`src/rtl/sreg_cmd_arbiter.sv`:
```
// Two-requester command arbiter in front of sreg_ctrl: serialises commands, tracks each to
// completion or timeout, returns one tagged response each, and keeps PIX_READ..PIX_READ_END atomic.
module sreg_cmd_arbiter #(
  parameter int DATA_W         = 42,
  parameter int CMD_W          = 3,
  parameter int TIMEOUT_CYCLES = 256
) (
  input  logic              clk,
  input  logic              rst_n,
  input  logic              r0_valid,
  output logic              r0_ready,
  input  logic [CMD_W-1:0]  r0_cmd,
  input  logic [DATA_W-1:0] r0_data,
  input  logic              r1_valid,
  output logic              r1_ready,
  input  logic [CMD_W-1:0]  r1_cmd,
  input  logic [DATA_W-1:0] r1_data,
  output logic              rsp_valid,
  input  logic              rsp_ready,
  output logic              rsp_id,
  output logic [DATA_W-1:0] rsp_data,
  output logic              rsp_err,
  output logic              cmd_valid,
  input  logic              cmd_ready,
  output logic [CMD_W-1:0]  cmd,
  output logic [DATA_W-1:0] data_in,
  input  logic [DATA_W-1:0] data_out,
  output logic              locked,
  output logic              busy
);

  localparam int CNT_RAW = $clog2(TIMEOUT_CYCLES + 1);
  localparam int CNT_W   = (CNT_RAW > 8) ? CNT_RAW : 8;

  localparam logic [CMD_W-1:0] OP_PIX_READ     = CMD_W'(1);
  localparam logic [CMD_W-1:0] OP_PIX_READ_END = CMD_W'(2);
  localparam logic [CMD_W-1:0] OP_SREG_READ    = CMD_W'(7);

  typedef enum logic [2:0] {IDLE, ISSUE, WAIT_BUSY, WAIT_DONE, RESP} state_t;

  state_t            state_q, state_d;
  logic [CMD_W-1:0]  cmd_q, cmd_d;
  logic [DATA_W-1:0] data_in_q, data_in_d;
  logic              id_q, id_d;
  logic              cmd_valid_q, cmd_valid_d;
  logic              rsp_valid_q, rsp_valid_d;
  logic [DATA_W-1:0] rsp_data_q, rsp_data_d;
  logic              rsp_err_q, rsp_err_d;
  logic              locked_q, locked_d;
  logic              owner_q, owner_d;
  logic              last_grant_q, last_grant_d;
  logic              busy_q, busy_d;
  logic [CNT_W-1:0]  cnt_q, cnt_d;

  logic              elig0, elig1, grant_any, grant_id, in_idle;
  logic [CMD_W-1:0]  sel_cmd;
  logic [DATA_W-1:0] sel_data;
  logic              is_read, timeout_hit;
  logic [CNT_W-1:0]  cnt_inc;

  // While locked only the owner is eligible; a tie goes to whoever was not granted last.
  assign elig0     = r0_valid && (!locked_q || !owner_q);
  assign elig1     = r1_valid && (!locked_q || owner_q);
  assign grant_any = elig0 || elig1;
  assign grant_id  = (elig0 && elig1) ? ~last_grant_q : elig1;
  assign in_idle   = (state_q == IDLE);
  assign r0_ready  = in_idle && grant_any && !grant_id;
  assign r1_ready  = in_idle && grant_any && grant_id;
  assign sel_cmd   = grant_id ? r1_cmd : r0_cmd;
  assign sel_data  = grant_id ? r1_data : r0_data;

  assign is_read     = (cmd_q == OP_PIX_READ) || (cmd_q == OP_SREG_READ);
  assign cnt_inc     = cnt_q + CNT_W'(1);
  assign timeout_hit = (cnt_inc == CNT_W'(TIMEOUT_CYCLES));

  always_comb begin
    state_d      = state_q;
    cmd_d        = cmd_q;
    data_in_d    = data_in_q;
    id_d         = id_q;
    cmd_valid_d  = cmd_valid_q;
    rsp_valid_d  = rsp_valid_q;
    rsp_data_d   = rsp_data_q;
    rsp_err_d    = rsp_err_q;
    locked_d     = locked_q;
    owner_d      = owner_q;
    last_grant_d = last_grant_q;
    busy_d       = busy_q;
    cnt_d        = cnt_q;
    case (state_q)
      IDLE: begin
        if (grant_any) begin
          state_d      = ISSUE;
          cmd_d        = sel_cmd;
          data_in_d    = sel_data;
          id_d         = grant_id;
          last_grant_d = grant_id;
          cmd_valid_d  = 1'b1;
          busy_d       = 1'b1;
          if (sel_cmd == OP_PIX_READ) begin
            locked_d = 1'b1;
            owner_d  = grant_id;
          end
        end
      end
      ISSUE: begin
        if (cmd_valid_q && cmd_ready) begin
          state_d     = WAIT_BUSY;
          cmd_valid_d = 1'b0;
          cnt_d       = '0;
        end
      end
      WAIT_BUSY: begin
        cnt_d = cnt_inc;
        if (timeout_hit) begin
          state_d     = RESP;
          rsp_valid_d = 1'b1;
          rsp_err_d   = 1'b1;
          rsp_data_d  = '0;
          locked_d    = 1'b0;
        end else if (!cmd_ready) begin
          state_d = WAIT_DONE;
        end
      end
      WAIT_DONE: begin
        cnt_d = cnt_inc;
        // A completion landing on the timeout cycle still counts as a completion.
        if (cmd_ready) begin
          state_d     = RESP;
          rsp_valid_d = 1'b1;
          rsp_err_d   = 1'b0;
          rsp_data_d  = is_read ? data_out : '0;
        end else if (timeout_hit) begin
          state_d     = RESP;
          rsp_valid_d = 1'b1;
          rsp_err_d   = 1'b1;
          rsp_data_d  = '0;
          locked_d    = 1'b0;
        end
      end
      RESP: begin
        if (rsp_ready) begin
          state_d     = IDLE;
          rsp_valid_d = 1'b0;
          busy_d      = 1'b0;
          if (locked_q && (owner_q == id_q) && (cmd_q == OP_PIX_READ_END)) begin
            locked_d = 1'b0;
          end
        end
      end
      default: state_d = IDLE;
    endcase
  end

  always_ff @(posedge clk or negedge rst_n) begin
    if (!rst_n) begin
      state_q      <= IDLE;
      cmd_q        <= '0;
      data_in_q    <= '0;
      id_q         <= 1'b0;
      cmd_valid_q  <= 1'b0;
      rsp_valid_q  <= 1'b0;
      rsp_data_q   <= '0;
      rsp_err_q    <= 1'b0;
      locked_q     <= 1'b0;
      owner_q      <= 1'b0;
      last_grant_q <= 1'b1;
      busy_q       <= 1'b0;
      cnt_q        <= '0;
    end else begin
      state_q      <= state_d;
      cmd_q        <= cmd_d;
      data_in_q    <= data_in_d;
      id_q         <= id_d;
      cmd_valid_q  <= cmd_valid_d;
      rsp_valid_q  <= rsp_valid_d;
      rsp_data_q   <= rsp_data_d;
      rsp_err_q    <= rsp_err_d;
      locked_q     <= locked_d;
      owner_q      <= owner_d;
      last_grant_q <= last_grant_d;
      busy_q       <= busy_d;
      cnt_q        <= cnt_d;
    end
  end

  assign cmd_valid = cmd_valid_q;
  assign cmd       = cmd_q;
  assign data_in   = data_in_q;
  assign rsp_valid = rsp_valid_q;
  assign rsp_id    = id_q;
  assign rsp_data  = rsp_data_q;
  assign rsp_err   = rsp_err_q;
  assign locked    = locked_q;
  assign busy      = busy_q;

endmodule

```
`config.mk`:
```
export PLATFORM = ihp-sg13g2
export DESIGN_NAME = sreg_cmd_arbiter
export DESIGN_NICKNAME = d
export VERILOG_FILES = /design/src/rtl/sreg_cmd_arbiter.sv
export SDC_FILE = /design/constraint.sdc
export NUM_CORES = 1
export LEC_CHECK = 0
export ABC_CLOCK_PERIOD_IN_PS = 1400
export BUFFER_PORTS_ARGS = -buffer_cell sg13g2_buf_2
export CAP_MARGIN = 5
export CORE_ASPECT_RATIO = 1.2
export CORE_MARGIN = 22
export CORE_UTILIZATION = 45
export DETAILED_ROUTE_END_ITERATION = 8
export GPL_ROUTABILITY_DRIVEN = 0
export PLACE_DENSITY = 0.77
export SLEW_MARGIN = 25
export SYNTH_ARGS = -nofsm -noshare
export SYNTH_HDL_FRONTEND = slang
export SYNTH_SLANG_ARGS = --single-unit
export TNS_END_PERCENT = 100
```
`constraint.sdc`:
```
create_clock -name clk -period 1.4 [get_ports clk]
set_clock_uncertainty 0.15 [all_clocks]
set_input_delay 0.28 -clock clk [delete_from_list [all_inputs] [get_ports clk]]
set_output_delay 0.28 -clock clk [all_outputs]
set_load 0.02 [all_outputs]
```
Word-level counts from Yosys, hierarchy flattened
Index checks and enable logic that the tools add are counted.

storage, ports and cells
  register bits = 107
  bits of input ports = 138
  output and inout bits = 95
  logic and storage cells = 100

operators by class
  $add $sub $neg = 1
  equal/unequal tests = 18
  mux-type cells = 35
  bitwise logic cells = 1
  reductions and logical operators = 32

operator list
  kind                 number
  $mux 42              4
  $pmux 42 s2          1
  $mux 3               8
  $pmux 9 s2           1
  $pmux 3 s5           1
  $mux 1               14
  $ne 2x2->1 const B   5
  $add 9x1->9 const B  1
  $eq 3x1->1 const B   3
  $eq 3x2->1 const B   3
  $eq 9x9->1 const B   1
  $logic_and 1x1->1    9
  $mux 9               1
  $reduce_and 3->1     3
  $reduce_bool 2->1    4
  $eq 3x3->1 const B   2
  $ne 3x3->1 const B   2
  $pmux 1 s2           3
  $reduce_and 2->1     3
  $reduce_and 6->1     1
  $reduce_and 5->1     1
  $logic_or 1x1->1     4
  $pmux 1 s4           1
  $reduce_bool 4->1    1
  8 further kinds      10

Logic depth before layout (Yosys ltp)
Gate-level depths: netlist of the first run.

  depth in word-level cells = 10
  depth in mapped cells = 8
  gate-level depth less buffers = 6

Least setup slack after synthesis of the first run
No wires, ideal clock.

  path type = register to output
  from = register locked_q (netlist: locked)
  to = output r0_ready
  arrival time = 0.869 ns
  required time = 0.970 ns
  slack = 0.101 ns
  stages on the path, launching flop included = 7
  path buffers = 2
  cells stage by stage = dfrbpq_1 > nor2_1 > a221oi_1 > buf_1 > nand2b_1 > buf_2 > inv_1

on the way
  word-level cells in the longest chain between the ends = 7
  elaborated cells on any way between the ends = 11
  those cells by class = mux (1); reduce/logical (10)

RTL lines
  what                                  line    text
  from (decl)                           49      logic locked_q, locked_d;
  from (signal assigned)                179     locked_q <= locked_d;
  $logic_not 1->1 (*)                   62, 63
  $logic_or 1x1->1 (on tied branches)   62, 63
  $logic_and 1x1->1 (on tied branches)  62, 63
  $logic_and 1x1->1                     65      assign grant_id = (elig0 && elig1) ? ~last_grant_q : elig1;
  $mux 1                                65
  $logic_not 1->1                       67      assign r0_ready = in_idle && grant_any && !grant_id;
  $logic_and 1x1->1 (*)                 67
  to (decl)                             11      output logic r0_ready,

Every way passes the cells marked *; elsewhere a longest branch is shown, timed or not.

Final worst setup path of the first run
  from = register owner_q
  to = output r0_ready

on the way
  word-level cells in the longest chain between the ends = 7
  elaborated cells on any way between the ends = 11
  those cells by class = mux (1); reduce/logical (10)

RTL lines
  what                    line  text
  from (decl)             50    logic owner_q, owner_d;
  from (signal assigned)  180   owner_q <= owner_d;
  $logic_not 1->1         62    assign elig0 = r0_valid && (!locked_q || !owner_q);
  $logic_or 1x1->1        62
  $logic_and 1x1->1       62
  $logic_and 1x1->1       65
  $mux 1                  65
  $logic_not 1->1         67
  $logic_and 1x1->1 (*)   67

Marks and branches as above.

==> results of run 1 <==
## what timing repair did
action | 4_1_cts | 5_1_grt
resized for setup | 16 | 16
setup buffers | 13 | 9
hold buffers | 24 | 2
setup endpoints to repair | 10 | 83
pin swaps | 3 | 11
hold endpoints to repair | 24 | 2
## per-stage QoR
step	cells	instance area, sq um	util (%)	setup TNS [ns]
floorplan	453	8678	-	0
global placement	733	11210	58.73	0
detailed placement	734	11220	58.76	-0.9596
CTS	791	12560	65.80	-0.5078
global route	798	12720	66.63	-2.915
finish	798	12720	66.63	-0.5500
## worst reg2reg max path, stage delays in order, from the launching register on
cell             delay [ns]
sg13g2_dfrbpq_2        0.20
sg13g2_inv_1           0.06
sg13g2_a221oi_1        0.23
sg13g2_buf_2           0.15
sg13g2_and2_2          0.14
sg13g2_buf_8           0.09
sg13g2_buf_8           0.08
sg13g2_buf_2           0.09
sg13g2_a22oi_1         0.08
sg13g2_o21ai_1         0.06
## cell usage after synthesis
cell / number
sg13g2_nor4_2: 1
sg13g2_nand2_1: 16
sg13g2_nor2b_2: 1
sg13g2_xnor2_1: 2
sg13g2_buf_2: 10
sg13g2_buf_1: 7
sg13g2_or2_1: 2
sg13g2_or4_2: 1
sg13g2_a21oi_1: 15
sg13g2_buf_8: 8
sg13g2_inv_1: 79
sg13g2_nand3b_1: 2
sg13g2_buf_4: 4
sg13g2_nand3_1: 4
sg13g2_a22oi_1: 72
sg13g2_mux2_1: 33
sg13g2_nor4_1: 1
sg13g2_a21o_1: 2
sg13g2_nor3_1: 3
sg13g2_nand4_1: 1
sg13g2_or3_2: 1
sg13g2_dfrbpq_1: 107
sg13g2_and3_1: 1
sg13g2_o21ai_1: 53
sg13g2_and2_1: 5
sg13g2_a221oi_1: 1
sg13g2_nand2b_1: 6
sg13g2_nor2_1: 12
sg13g2_nor3_2: 1
sg13g2_and4_1: 1
sg13g2_nor2b_1: 1
## cell families after synthesis
family                 after synthesis
AO/OA/AOI/OAI                      143
XOR/XNOR                             2
AND/OR/NAND/NOR                     60
multiplexers                        33
flip-flops                         107
buffers and inverters              108
## cell type report
class	instances	area (sq um)	area share (%)
clock buffer	17	749.3	5.892
clock inverter	5	27.22	0.2140
inverter	79	431.8	3.396
sequential	107	5251	41.29
timing repair buffer	352	3625	28.51
multi-input combinational	238	2633	20.70
## flip-flops by register name, summed over array words and instances, names as in the netlist
signal,cells
data_in,42
rsp_data,42
cnt_q,9
cmd,3
state_q,3
busy,1
cmd_valid,1
last_grant_q,1
locked,1
owner_q,1
rsp_err,1
rsp_id,1
rsp_valid,1
## final timing paths
path / startpoint / endpoint / slack (ns) / cells past startpoint
max in group asynchronous: rst_n / rsp_data[30] / 0.60 / 3
hold / removal: r0_data[15] / data_in[15] / 0.02 / 3
hold reg to reg: rsp_err / rsp_err / 0.15 / 2
setup reg to reg: owner_q / data_in[4] / -0.04 / 9
setup / recovery: owner_q / r0_ready / -0.19 / 6
min in group asynchronous: rst_n / data_in[9] / 0.12 / 1
## metal layers
metal | vias up | wire length [microns]
Metal5 | - | 0
Metal2 | 2208 | 12800
Metal3 | 121 | 11390
Metal4 | 0 | 775
Metal1 | 2334 | -
## power by group
part           total, uW  switching, uW  internal, uW
Combinational       4420           2370          2040
Sequential          6620            547          6080
Clock               2600            881          1720
Total              13600           3800          9840
==> metrics.txt, run 1 <==
# TYPE chip_impl_metric gauge
chip_impl_metric{name="clock_sink_count",unit=""} 107
chip_impl_metric{name="io-pin-count",unit=""} 233
chip_impl_metric{name="number_of_distinct_library_cells_after_synthesis",unit=""} 31
chip_impl_metric{name="required",unit="ns"} 0.97
chip_impl_info{name="critPathSlowestCell",value="sg13g2_a221oi_1"} 1
chip_impl_info{name="crit_path_cell_trace",value="inv_1, a221oi_1, buf_2, nand2b_1, inv_2, buf_8"} 1
chip_impl_metric{name="global_route.usage.metal4",unit="%"} 0.3602
chip_impl_metric{name="final.hold.worst_slack",unit="ns"} 0.01532
chip_impl_metric{name="design.core.area",unit="sq um"} 19090
chip_impl_metric{name="core.rowCount",unit=""} 40
chip_impl_metric{name="post_synth_instance_area",unit="sq um"} 8678
chip_impl_metric{name="drive_gt1_share",unit="%"} 38.72
chip_impl_metric{name="chipWidth",unit="microns"} 170.8
chip_impl_metric{name="min_period_over_period",unit="%"} 113.3
chip_impl_metric{name="fmax",unit="MHz"} 630.5
chip_impl_metric{name="syn_avg_cell_area",unit="sq um"} 19.16
chip_impl_metric{name="sequential_area_share_after_synthesis",unit="%"} 60.42
chip_impl_metric{name="globalRouteTotalUtil",unit="%"} 9.718
chip_impl_metric{name="crit_arrival",unit="ns"} 1.16
chip_impl_metric{name="avgViaCountPerCell",unit=""} 5.843
chip_impl_metric{name="via_count",unit=""} 4663
chip_impl_metric{name="synth.net_count",unit=""} 591
chip_impl_metric{name="gate_count_post_synth",unit=""} 453
chip_impl_info{name="hp-class",value="in -> reg"} 1
chip_impl_metric{name="postRouteWirelength",unit="microns"} 24970
chip_impl_metric{name="drc",unit=""} 0
chip_impl_metric{name="final_hold_viol_count",unit=""} 0
chip_impl_info{name="commonest_cells_after_routing_fill_and_taps_aside",value="sg13g2_buf_2, sg13g2_dfrbpq_1, sg13g2_inv_1"} 1
chip_impl_info{name="violations_in_the_final_reports",value="max-fanout violations, negative setup slack"} 1
chip_impl_info{name="final_common_cell",value="sg13g2_buf_2"} 1
chip_impl_info{name="rsz_0062_raised_after_global_routing",value="true"} 1
chip_impl_metric{name="cp_max_fo",unit=""} 3
chip_impl_info{name="synth.top_cells.by_area",value="sg13g2_dfrbpq_1, sg13g2_a22oi_1, sg13g2_mux2_1"} 1
chip_impl_metric{name="cts_buffers",unit=""} 17
chip_impl_metric{name="muxShareOfSynthArea",unit="%"} 6.902
chip_impl_metric{name="globalRoutemetal2Util",unit="%"} 23.68
chip_impl_metric{name="wire_per_inst",unit="microns"} 31.29
chip_impl_metric{name="highest_ir_drop_seen_on_vdd",unit="uV"} 12320
chip_impl_metric{name="final_number_of_max_transition_violations",unit=""} 0
chip_impl_metric{name="drtPass1Iterations",unit=""} 4
chip_impl_metric{name="drt_iter0_markers",unit=""} 231
chip_impl_metric{name="number_of_inserted_diodes",unit=""} 0
chip_impl_metric{name="die_y",unit="microns"} 196.1
chip_impl_metric{name="starting_utilization_of_the_core_area",unit="%"} 45.47
chip_impl_metric{name="use_metal3",unit="%"} 15.68
chip_impl_metric{name="largest_net_degree_at_the_start_of_global_routing",unit=""} 17
chip_impl_info{name="worstSetupEndpointType",value="output port"} 1
chip_impl_info{name="worstSetupStartpointType",value="register"} 1
chip_impl_metric{name="tap_cells",unit=""} 0
chip_impl_metric{name="grt_pass1_vias",unit=""} 4851
chip_impl_metric{name="detailedPlacementHpwl",unit="microns"} 19170
chip_impl_metric{name="synth_compound_gate_area_share",unit="%"} 16.57
chip_impl_metric{name="cellLeakagePower",unit="uW"} 0.5200
chip_impl_metric{name="worst_setup_hold_path_clk_slew",unit="ns"} 0.03
chip_impl_metric{name="yosys_warnings",unit=""} 1
chip_impl_metric{name="route.antenna.remaining_nets",unit=""} 0
chip_impl_info{name="synth_comb_area_leader",value="compound AO/OA/AOI/OAI gates"} 1
chip_impl_metric{name="total_power",unit="uW"} 13640
chip_impl_metric{name="slew_headroom",unit="%"} 90.81
chip_impl_metric{name="setup_slack",unit="ns"} -0.1861
chip_impl_metric{name="grt_first_pass_wirelength",unit="microns"} 36400
chip_impl_info{name="worstSetupPathType",value="reg -> out"} 1
chip_impl_metric{name="setup_slack_placement",unit="ns"} -0.1229
chip_impl_metric{name="ys_ff_latch",unit=""} 107
chip_impl_info{name="cts_tree",value="built"} 1
chip_impl_metric{name="synth_top_area_share",unit="%"} 60.42
chip_impl_metric{name="io_buffer_count",unit=""} 232
chip_impl_metric{name="tightest_slew",unit="ns"} 0.2304
chip_impl_info{name="gr-max-usage-layer",value="Metal2"} 1
chip_impl_metric{name="timing.final.crit_period",unit="ns"} 1.586
chip_impl_metric{name="design.die.area",unit="sq um"} 33490
chip_impl_metric{name="cp.buffers_inverters",unit=""} 4
chip_impl_metric{name="worst_skew_late_latency",unit="ns"} 0.30
chip_impl_metric{name="cts-htree-levels",unit=""} 4
chip_impl_metric{name="max-clock-path-buffers",unit=""} 2
chip_impl_metric{name="antenna_found_initial",unit=""} 0
chip_impl_metric{name="timing.critical_path.slowest_cell_delay",unit="ns"} 0.23
chip_impl_metric{name="num-nets-final",unit=""} 933
chip_impl_metric{name="setup-violations-final",unit=""} 15
chip_impl_metric{name="num-fill-cells",unit=""} 856
chip_impl_metric{name="drv_cap",unit=""} 0
chip_impl_info{name="status",value="complete, but fails checks"} 1
chip_impl_metric{name="fraction_of_the_mapped_netlist_area_in_simple_logic_gates",unit="%"} 6.337
chip_impl_metric{name="globalRouteOverflowTotal",unit=""} 0
chip_impl_metric{name="layout-area-overhead-vs-synth",unit="%"} 46.54
chip_impl_info{name="cpLargestDelayFamily",value="buffers and inverters"} 1
chip_impl_metric{name="power.density",unit="nW/um^2"} 1073
chip_impl_info{name="yosys.area.top_type",value="sg13g2_dfrbpq_1"} 1
chip_impl_metric{name="synthXorXnorAreaFrac",unit="%"} 0.3346
chip_impl_info{name="cts_root_buf",value="sg13g2_buf_8"} 1
chip_impl_metric{name="drv_fanout",unit=""} 1
Power figures use the tool's default switching activity.
==> run 2, diff against run 1 <==
--- a/config.mk
+++ b/config.mk
@@ -8,7 +8,7 @@
 export ABC_CLOCK_PERIOD_IN_PS = 1400
 export BUFFER_PORTS_ARGS = -buffer_cell sg13g2_buf_2
 export CAP_MARGIN = 5
-export CORE_ASPECT_RATIO = 1.2
+export CORE_ASPECT_RATIO = 0.5
 export CORE_MARGIN = 22
 export CORE_UTILIZATION = 45
 export DETAILED_ROUTE_END_ITERATION = 8
==> run 2 against run 1 <==
  * The run still ends with max-fanout violations, negative setup slack unresolved
  * Maximum frequency is 5.5% higher
  * First-iteration DRC count is 16% lower
  * Sequential cell count is the same
  * Sequential power decreased by 0.6%
  * Clock power is essentially flat
  * Critical endpoint unchanged
  * Largest cell class unchanged
==> metrics.txt, run 2 (synthesis gave the netlist of run 1 again) <==
# TYPE chip_impl_metric gauge
chip_impl_info{name="status",value="complete, but fails checks"} 1
chip_impl_info{name="violations_in_the_final_reports",value="max-fanout violations, negative setup slack"} 1
chip_impl_metric{name="cp.buffers_inverters",unit=""} 2
chip_impl_metric{name="register_area",unit="sq um"} 5256
chip_impl_info{name="r2r_start",value="owner_q"} 1
chip_impl_metric{name="detail_route.wirelength.metal2",unit="microns"} 13890
chip_impl_metric{name="cts-htree-levels",unit=""} 4
chip_impl_info{name="final_common_cell",value="sg13g2_buf_2"} 1
chip_impl_metric{name="design.core.area",unit="sq um"} 18510
chip_impl_metric{name="io_buffer_count",unit=""} 232
chip_impl_metric{name="starting_utilization_of_the_core_area",unit="%"} 46.89
chip_impl_metric{name="avgViaCountPerCell",unit=""} 5.584
chip_impl_metric{name="globalRouteTotalUtil",unit="%"} 8.597
chip_impl_metric{name="design.die.area",unit="sq um"} 34180
chip_impl_metric{name="globalRouteOverflowTotal",unit=""} 0
chip_impl_metric{name="via_count",unit=""} 4417
chip_impl_metric{name="crit_arrival",unit="ns"} 1.07
chip_impl_metric{name="drtPass1Iterations",unit=""} 4
chip_impl_metric{name="timing.critical_path.slowest_cell_delay",unit="ns"} 0.21
chip_impl_metric{name="layout-area-overhead-vs-synth",unit="%"} 45.31
chip_impl_metric{name="tap_cells",unit=""} 0
chip_impl_info{name="timing.hold.worst_endpoint",value="data_in[3]"} 1
chip_impl_metric{name="metal3WireLength",unit="microns"} 8279
chip_impl_metric{name="core.rowCount",unit=""} 25
chip_impl_metric{name="timing.final.crit_period",unit="ns"} 1.503
chip_impl_info{name="hp-class",value="in -> reg"} 1
chip_impl_info{name="cpLargestDelayFamily",value="flip-flops"} 1
chip_impl_metric{name="highest_ir_drop_seen_on_vdd",unit="uV"} 18890
chip_impl_metric{name="largest_net_degree_at_the_start_of_global_routing",unit=""} 17
chip_impl_metric{name="setup-violations-final",unit=""} 10
chip_impl_metric{name="grt_first_pass_wirelength",unit="microns"} 33280
chip_impl_metric{name="instance_count_after_placement_with_tap_cells_included",unit=""} 730
chip_impl_metric{name="worst_skew_late_latency",unit="ns"} 0.30
chip_impl_info{name="commonest_cells_after_routing_fill_and_taps_aside",value="sg13g2_buf_2, sg13g2_dfrbpq_1, sg13g2_inv_1"} 1
chip_impl_metric{name="cp_max_fo",unit=""} 3
chip_impl_metric{name="postRouteWirelength",unit="microns"} 23020
chip_impl_metric{name="clock_sink_count",unit=""} 107
chip_impl_metric{name="grt_pass1_vias",unit=""} 4541
chip_impl_info{name="reg_to_reg_critical_path_endpoint",value="data_in[6]"} 1
chip_impl_metric{name="reg2reg_depth",unit=""} 10
chip_impl_metric{name="final_cell_count_no_fill",unit=""} 791
chip_impl_metric{name="wire_per_inst",unit="microns"} 29.10
chip_impl_metric{name="drive_gt1_share",unit="%"} 39.06
chip_impl_metric{name="worst_setup_hold_path_clk_slew",unit="ns"} 0.03
chip_impl_metric{name="drv_cap",unit=""} 0
chip_impl_metric{name="tightest_slew",unit="ns"} 0.2282
chip_impl_metric{name="antenna_found_initial",unit=""} 0
chip_impl_metric{name="min_period_over_period",unit="%"} 107.3
chip_impl_info{name="hold_path_startpoint",value="r0_data[3]"} 1
chip_impl_metric{name="metal4RoutedLength",unit="microns"} 848
chip_impl_metric{name="drv_fanout",unit=""} 1
chip_impl_metric{name="max-clock-path-buffers",unit=""} 2
chip_impl_metric{name="final_hold_viol_count",unit=""} 0
chip_impl_metric{name="fmax",unit="MHz"} 665.4
chip_impl_metric{name="final_util",unit="%"} 68.14
chip_impl_metric{name="multiInputGateArea",unit="sq um"} 2631
chip_impl_metric{name="cts_buffers",unit=""} 17
chip_impl_metric{name="num-nets-final",unit=""} 926
chip_impl_info{name="rsz_0062_raised_after_global_routing",value="true"} 1
chip_impl_metric{name="number_of_inserted_diodes",unit=""} 0
chip_impl_metric{name="r2r_setup_slack",unit="ns"} -0.03
chip_impl_metric{name="setup_slack",unit="ns"} -0.1029
chip_impl_metric{name="power.density",unit="nW/um^2"} 1066
chip_impl_info{name="worstSetupEndpointType",value="output port"} 1
chip_impl_metric{name="io-pin-count",unit=""} 233
chip_impl_metric{name="cellLeakagePower",unit="uW"} 0.4826
chip_impl_info{name="critPathSlowestCell",value="sg13g2_dfrbpq_2"} 1
chip_impl_metric{name="num-fill-cells",unit=""} 851
chip_impl_metric{name="route.antenna.remaining_nets",unit=""} 0
chip_impl_metric{name="chipWidth",unit="microns"} 240.4
chip_impl_metric{name="die_y",unit="microns"} 142.2
chip_impl_metric{name="drc",unit=""} 0
chip_impl_metric{name="drt_iter0_markers",unit=""} 195
chip_impl_info{name="worstSetupStartpointType",value="register"} 1
chip_impl_metric{name="worstHoldPathCells",unit=""} 3
chip_impl_metric{name="detailedPlacementHpwl",unit="microns"} 18380
chip_impl_metric{name="slew_headroom",unit="%"} 90.90
chip_impl_metric{name="total_negative_slack",unit="ns"} -0.3331
chip_impl_info{name="crit_path_cell_trace",value="mux2_1, o21ai_1, nor2b_2, nand2b_1, inv_2, buf_8"} 1
chip_impl_metric{name="required",unit="ns"} 0.97
chip_impl_info{name="cts_tree",value="built"} 1
chip_impl_info{name="cts_root_buf",value="sg13g2_buf_8"} 1
chip_impl_metric{name="final_number_of_max_transition_violations",unit=""} 0
chip_impl_info{name="worstSetupPathType",value="reg -> out"} 1
[run 2: cell types whose count changed in the layout (fill, tap and decap cells not counted), moves of 2 or more]
| cell | change |
|---|---|
| sg13g2_buf_8 | +2 |
| sg13g2_buf_2 | -3 |
| sg13g2_dlygate4sd3_1 | -4 |
| sg13g2_dfrbpq_1 | -3 |
| sg13g2_buf_4 | -2 |
| sg13g2_dfrbpq_2 | +3 |
[run 2: what timing repair did]
| action | in CTS | in global routing |
|---|---|---|
| pin swaps | 13 | 11 |
| setup endpoints to repair | 4 | 79 |
| resized for setup | 13 | 28 |
| setup buffers | 14 | 8 |
| endpoints found under the hold margin | 18 | 4 |
| hold buffers | 18 | 4 |
[run 2: cell type report]
class	count	share of cell area [%]
Clock buffer	17	5.942
Clock inverter	5	0.2158
Inverter	79	3.439
Multi-Input combinational cell	238	20.86
Sequential cell	107	41.68
Timing Repair Buffer	345	27.86
[run 2: through the flow]
| step | setup slack (ns) | hold slack (ns) | total power [uW] | cell area [sq um] |
|---|---|---|---|---|
| floorplan | 0.1008 | 0.1218 | 8771 | 8678 |
| detailed placement | -0.04326 | 0.1361 | 10620 | 11150 |
| global placement | 0.006702 | 0.1348 | 10490 | 11150 |
| global route | -0.1508 | 0.002441 | 14020 | 12610 |
| finish | -0.1029 | 0.01199 | 13450 | 12610 |
| CTS | -0.07014 | 0.0005261 | 13350 | 12360 |
[run 2: worst max path at each step]
stage                        start          end  cells after the start
final                      owner_q     r0_ready                      6
after floorplan             locked     r0_ready                      6
after detailed placement  r0_valid  data_in[28]                      6
after CTS                  owner_q     r0_ready                      6
after global routing       owner_q     r0_ready                      6
after global placement    r0_valid  data_in[16]                      8
[run 2: worst min-delay path: stages]
cell and delay (ns):
sg13g2_buf_2 0.06, sg13g2_inv_1 0.03, sg13g2_o21ai_1 0.05
[run 2: where the power goes]
group | internal [uW] | switching (uW) | total, uW
Sequential | 6080 | 495 | 6580
Clock | 1720 | 861 | 2580
Combinational | 2000 | 2290 | 4290
[run 2: routing by layer]
| layer | track usage (%) | share of wire [%] | vias to the layer above |
|---|---|---|---|
| Metal1 | - | - | 2321 |
| Metal2 | 24.74 | 60 | 1993 |
| Metal3 | 11.31 | 36 | 103 |
| Metal4 | 0.1591 | 3.7 | 0 |
| Metal5 | 0 | 0 | - |
==> run 3, diff against run 2 <==
--- a/config.mk
+++ b/config.mk
@@ -13,7 +13,9 @@
 export CORE_UTILIZATION = 45
 export DETAILED_ROUTE_END_ITERATION = 8
 export GPL_ROUTABILITY_DRIVEN = 0
+export MAX_ROUTING_LAYER = Metal4
 export PLACE_DENSITY = 0.77
+export SKIP_LAST_GASP = 1
 export SLEW_MARGIN = 25
 export SYNTH_ARGS = -nofsm -noshare
 export SYNTH_HDL_FRONTEND = slang
==> run 3 against run 2 <==
  * The flow still finishes with violations (max-fanout violations, negative setup slack)
  * Maximum frequency hardly changed
  * Die area did not move
  * First-iteration DRC count is 10% higher
  * Sequential share of layout area rose by 0.054 points
  * Sequential cell count is the same
  * Worst hold slack worse by 0.0012 ns
==> metrics.txt, run 3 (synthesis gave the netlist of run 1 again) <==
# TYPE chip_impl_metric gauge
chip_impl_info{name="status",value="complete, but fails checks"} 1
chip_impl_info{name="violations_in_the_final_reports",value="max-fanout violations, negative setup slack"} 1
chip_impl_metric{name="setup_slack",unit="ns"} -0.1038
chip_impl_metric{name="cp_max_fo",unit=""} 3
chip_impl_metric{name="total_negative_slack",unit="ns"} -0.3676
chip_impl_metric{name="detail_route.wirelength.metal2",unit="microns"} 14060
chip_impl_metric{name="route.antenna.remaining_nets",unit=""} 0
chip_impl_metric{name="min_period_over_period",unit="%"} 107.4
chip_impl_info{name="cts_tree",value="built"} 1
chip_impl_metric{name="grt_first_pass_wirelength",unit="microns"} 33320
chip_impl_metric{name="highest_ir_drop_seen_on_vdd",unit="uV"} 18910
chip_impl_metric{name="drtPass1Iterations",unit=""} 4
chip_impl_metric{name="drv_fanout",unit=""} 1
chip_impl_metric{name="drv_cap",unit=""} 0
chip_impl_info{name="hold_path_startpoint",value="r0_data[3]"} 1
chip_impl_metric{name="worstHoldPathCells",unit=""} 3
chip_impl_metric{name="total_power",unit="uW"} 13450
chip_impl_info{name="worstSetupStartpointType",value="register"} 1
chip_impl_metric{name="grt_pass1_vias",unit=""} 4562
chip_impl_info{name="final_common_cell",value="sg13g2_buf_2"} 1
chip_impl_metric{name="final.hold.worst_slack",unit="ns"} 0.01084
chip_impl_metric{name="slew_headroom",unit="%"} 91.00
chip_impl_metric{name="via_count",unit=""} 4427
chip_impl_metric{name="wire_per_inst",unit="microns"} 29.07
chip_impl_metric{name="metal4RoutedLength",unit="microns"} 715
chip_impl_metric{name="largest_net_degree_at_the_start_of_global_routing",unit=""} 17
chip_impl_metric{name="cp.buffers_inverters",unit=""} 2
chip_impl_info{name="reg_to_reg_critical_path_endpoint",value="data_in[6]"} 1
chip_impl_info{name="commonest_cells_after_routing_fill_and_taps_aside",value="sg13g2_buf_2, sg13g2_dfrbpq_1, sg13g2_inv_1"} 1
chip_impl_metric{name="stdcell_area",unit="sq um"} 12590
chip_impl_metric{name="number_of_inserted_diodes",unit=""} 0
chip_impl_metric{name="cellLeakagePower",unit="uW"} 0.4838
chip_impl_metric{name="globalRouteTotalUtil",unit="%"} 11.97
chip_impl_metric{name="layout-area-overhead-vs-synth",unit="%"} 45.12
chip_impl_info{name="critPathSlowestCell",value="sg13g2_dfrbpq_2"} 1
chip_impl_metric{name="worst_skew_late_latency",unit="ns"} 0.30
chip_impl_metric{name="power.density",unit="nW/um^2"} 1068
chip_impl_metric{name="drt_iter0_markers",unit=""} 215
chip_impl_metric{name="io_buffer_count",unit=""} 232
chip_impl_metric{name="io-pin-count",unit=""} 233
chip_impl_info{name="hp-class",value="in -> reg"} 1
chip_impl_info{name="worstSetupEndpointType",value="output port"} 1
chip_impl_metric{name="metal3WireLength",unit="microns"} 8192
chip_impl_metric{name="postRouteWirelength",unit="microns"} 22960
chip_impl_metric{name="setup-violations-final",unit=""} 10
chip_impl_metric{name="detailedPlacementHpwl",unit="microns"} 18380
chip_impl_metric{name="final_util",unit="%"} 68.05
chip_impl_metric{name="final_number_of_max_transition_violations",unit=""} 0
chip_impl_metric{name="chipWidth",unit="microns"} 240.4
chip_impl_info{name="cts_root_buf",value="sg13g2_buf_8"} 1
chip_impl_metric{name="die_y",unit="microns"} 142.2
chip_impl_metric{name="required",unit="ns"} 0.97
chip_impl_metric{name="crit_arrival",unit="ns"} 1.07
chip_impl_metric{name="post_detailed_placement_cell_area",unit="sq um"} 11150
chip_impl_metric{name="tightest_slew",unit="ns"} 0.2257
chip_impl_metric{name="cts-htree-levels",unit=""} 4
chip_impl_metric{name="r2r_setup_slack",unit="ns"} -0.04
chip_impl_metric{name="reg2reg_depth",unit=""} 10
chip_impl_metric{name="tap_cells",unit=""} 0
chip_impl_metric{name="clock_sink_count",unit=""} 107
chip_impl_info{name="worstSetupPathType",value="reg -> out"} 1
chip_impl_metric{name="core.rowCount",unit=""} 25
chip_impl_info{name="crit_path_cell_trace",value="mux2_1, o21ai_1, nor2b_2, nand2b_1, inv_2, buf_8"} 1
chip_impl_metric{name="final_hold_viol_count",unit=""} 0
chip_impl_metric{name="avgViaCountPerCell",unit=""} 5.604
chip_impl_metric{name="worst_setup_hold_path_clk_slew",unit="ns"} 0.03
chip_impl_metric{name="design.die.area",unit="sq um"} 34180
chip_impl_metric{name="drive_gt1_share",unit="%"} 39.11
chip_impl_metric{name="max-clock-path-buffers",unit=""} 2
chip_impl_metric{name="drc",unit=""} 0
chip_impl_metric{name="timing.critical_path.slowest_cell_delay",unit="ns"} 0.20
chip_impl_metric{name="num-nets-final",unit=""} 925
chip_impl_info{name="cpLargestDelayFamily",value="flip-flops"} 1
chip_impl_metric{name="antenna_found_initial",unit=""} 0
chip_impl_metric{name="fmax",unit="MHz"} 665.0
chip_impl_metric{name="design.core.area",unit="sq um"} 18510
chip_impl_info{name="timing.hold.worst_endpoint",value="data_in[3]"} 1
chip_impl_info{name="rsz_0062_raised_after_global_routing",value="true"} 1
chip_impl_metric{name="critical_path_cell_count",unit=""} 6
chip_impl_info{name="r2r_start",value="owner_q"} 1
chip_impl_metric{name="cts_buffers",unit=""} 17
chip_impl_metric{name="starting_utilization_of_the_core_area",unit="%"} 46.89
chip_impl_metric{name="globalRouteOverflowTotal",unit=""} 0
chip_impl_metric{name="timing.final.crit_period",unit="ns"} 1.504
-- run 3: changes by cell type in the layout (fill, tap and decap cells not counted) --
cell,change
sg13g2_dlygate4sd3_1,-1
-- run 3: where the power goes --
group,internal [uW],switching [uW]
combinational,2000,2300
sequential,6080,494
clock,1720,864
-- run 3: worst max-delay path by stage --
stage | start | endpoint
after floorplan | locked | r0_ready
after global placement | r0_valid | data_in[16]
after detailed placement | r0_valid | data_in[28]
after CTS | owner_q | r0_ready
after global routing | owner_q | r1_ready
final | owner_q | r0_ready
-- run 3: layer usage --
| layer | vias up | GRT usage [%] | share of wire (%) |
|---|---|---|---|
| Metal1 | 2319 | - | - |
| Metal2 | 2021 | 24.76 | 61 |
| Metal3 | 87 | 11.29 | 36 |
| Metal4 | 0 | 0.09280 | 3.1 |
| Metal5 | - | - | 0 |
-- run 3: area by class of cell --
| cell class | instances | area, sq um |
|---|---|---|
| clock buffers | 17 | 749.3 |
| clock inverters | 5 | 27.22 |
| fillers | 849 | 5913 |
| inverters | 79 | 433.6 |
| multi-input cells | 238 | 2631 |
| flip-flops and latches | 107 | 5256 |
| repair buffers | 344 | 3496 |
-- run 3: worst register-to-register path, stage delays in order, from the launching register on --
cell	delay, ns
sg13g2_dfrbpq_2	0.20
sg13g2_inv_2	0.04
sg13g2_a221oi_1	0.18
sg13g2_buf_1	0.12
sg13g2_and2_2	0.13
sg13g2_buf_1	0.10
sg13g2_buf_8	0.08
sg13g2_buf_4	0.10
sg13g2_buf_8	0.08
sg13g2_a22oi_1	0.06
sg13g2_o21ai_1	0.05
-- run 3: what timing repair did --
item,4_1_cts,5_1_grt
setup endpoints to repair,4,79
pin swaps,5,11
gates resized for setup,8,33
hold buffers,17,4
hold endpoints to repair,17,4
setup buffers,14,8
-- run 3: stage by stage --
| step | worst slack, ns | cells |
|---|---|---|
| CTS | -0.07014 | 782 |
| global placement | 0.006702 | 730 |
| detailed placement | -0.04326 | 730 |
| global route | -0.1485 | 790 |
| finish | -0.1038 | 790 |
| floorplan | 0.1008 | 453 |
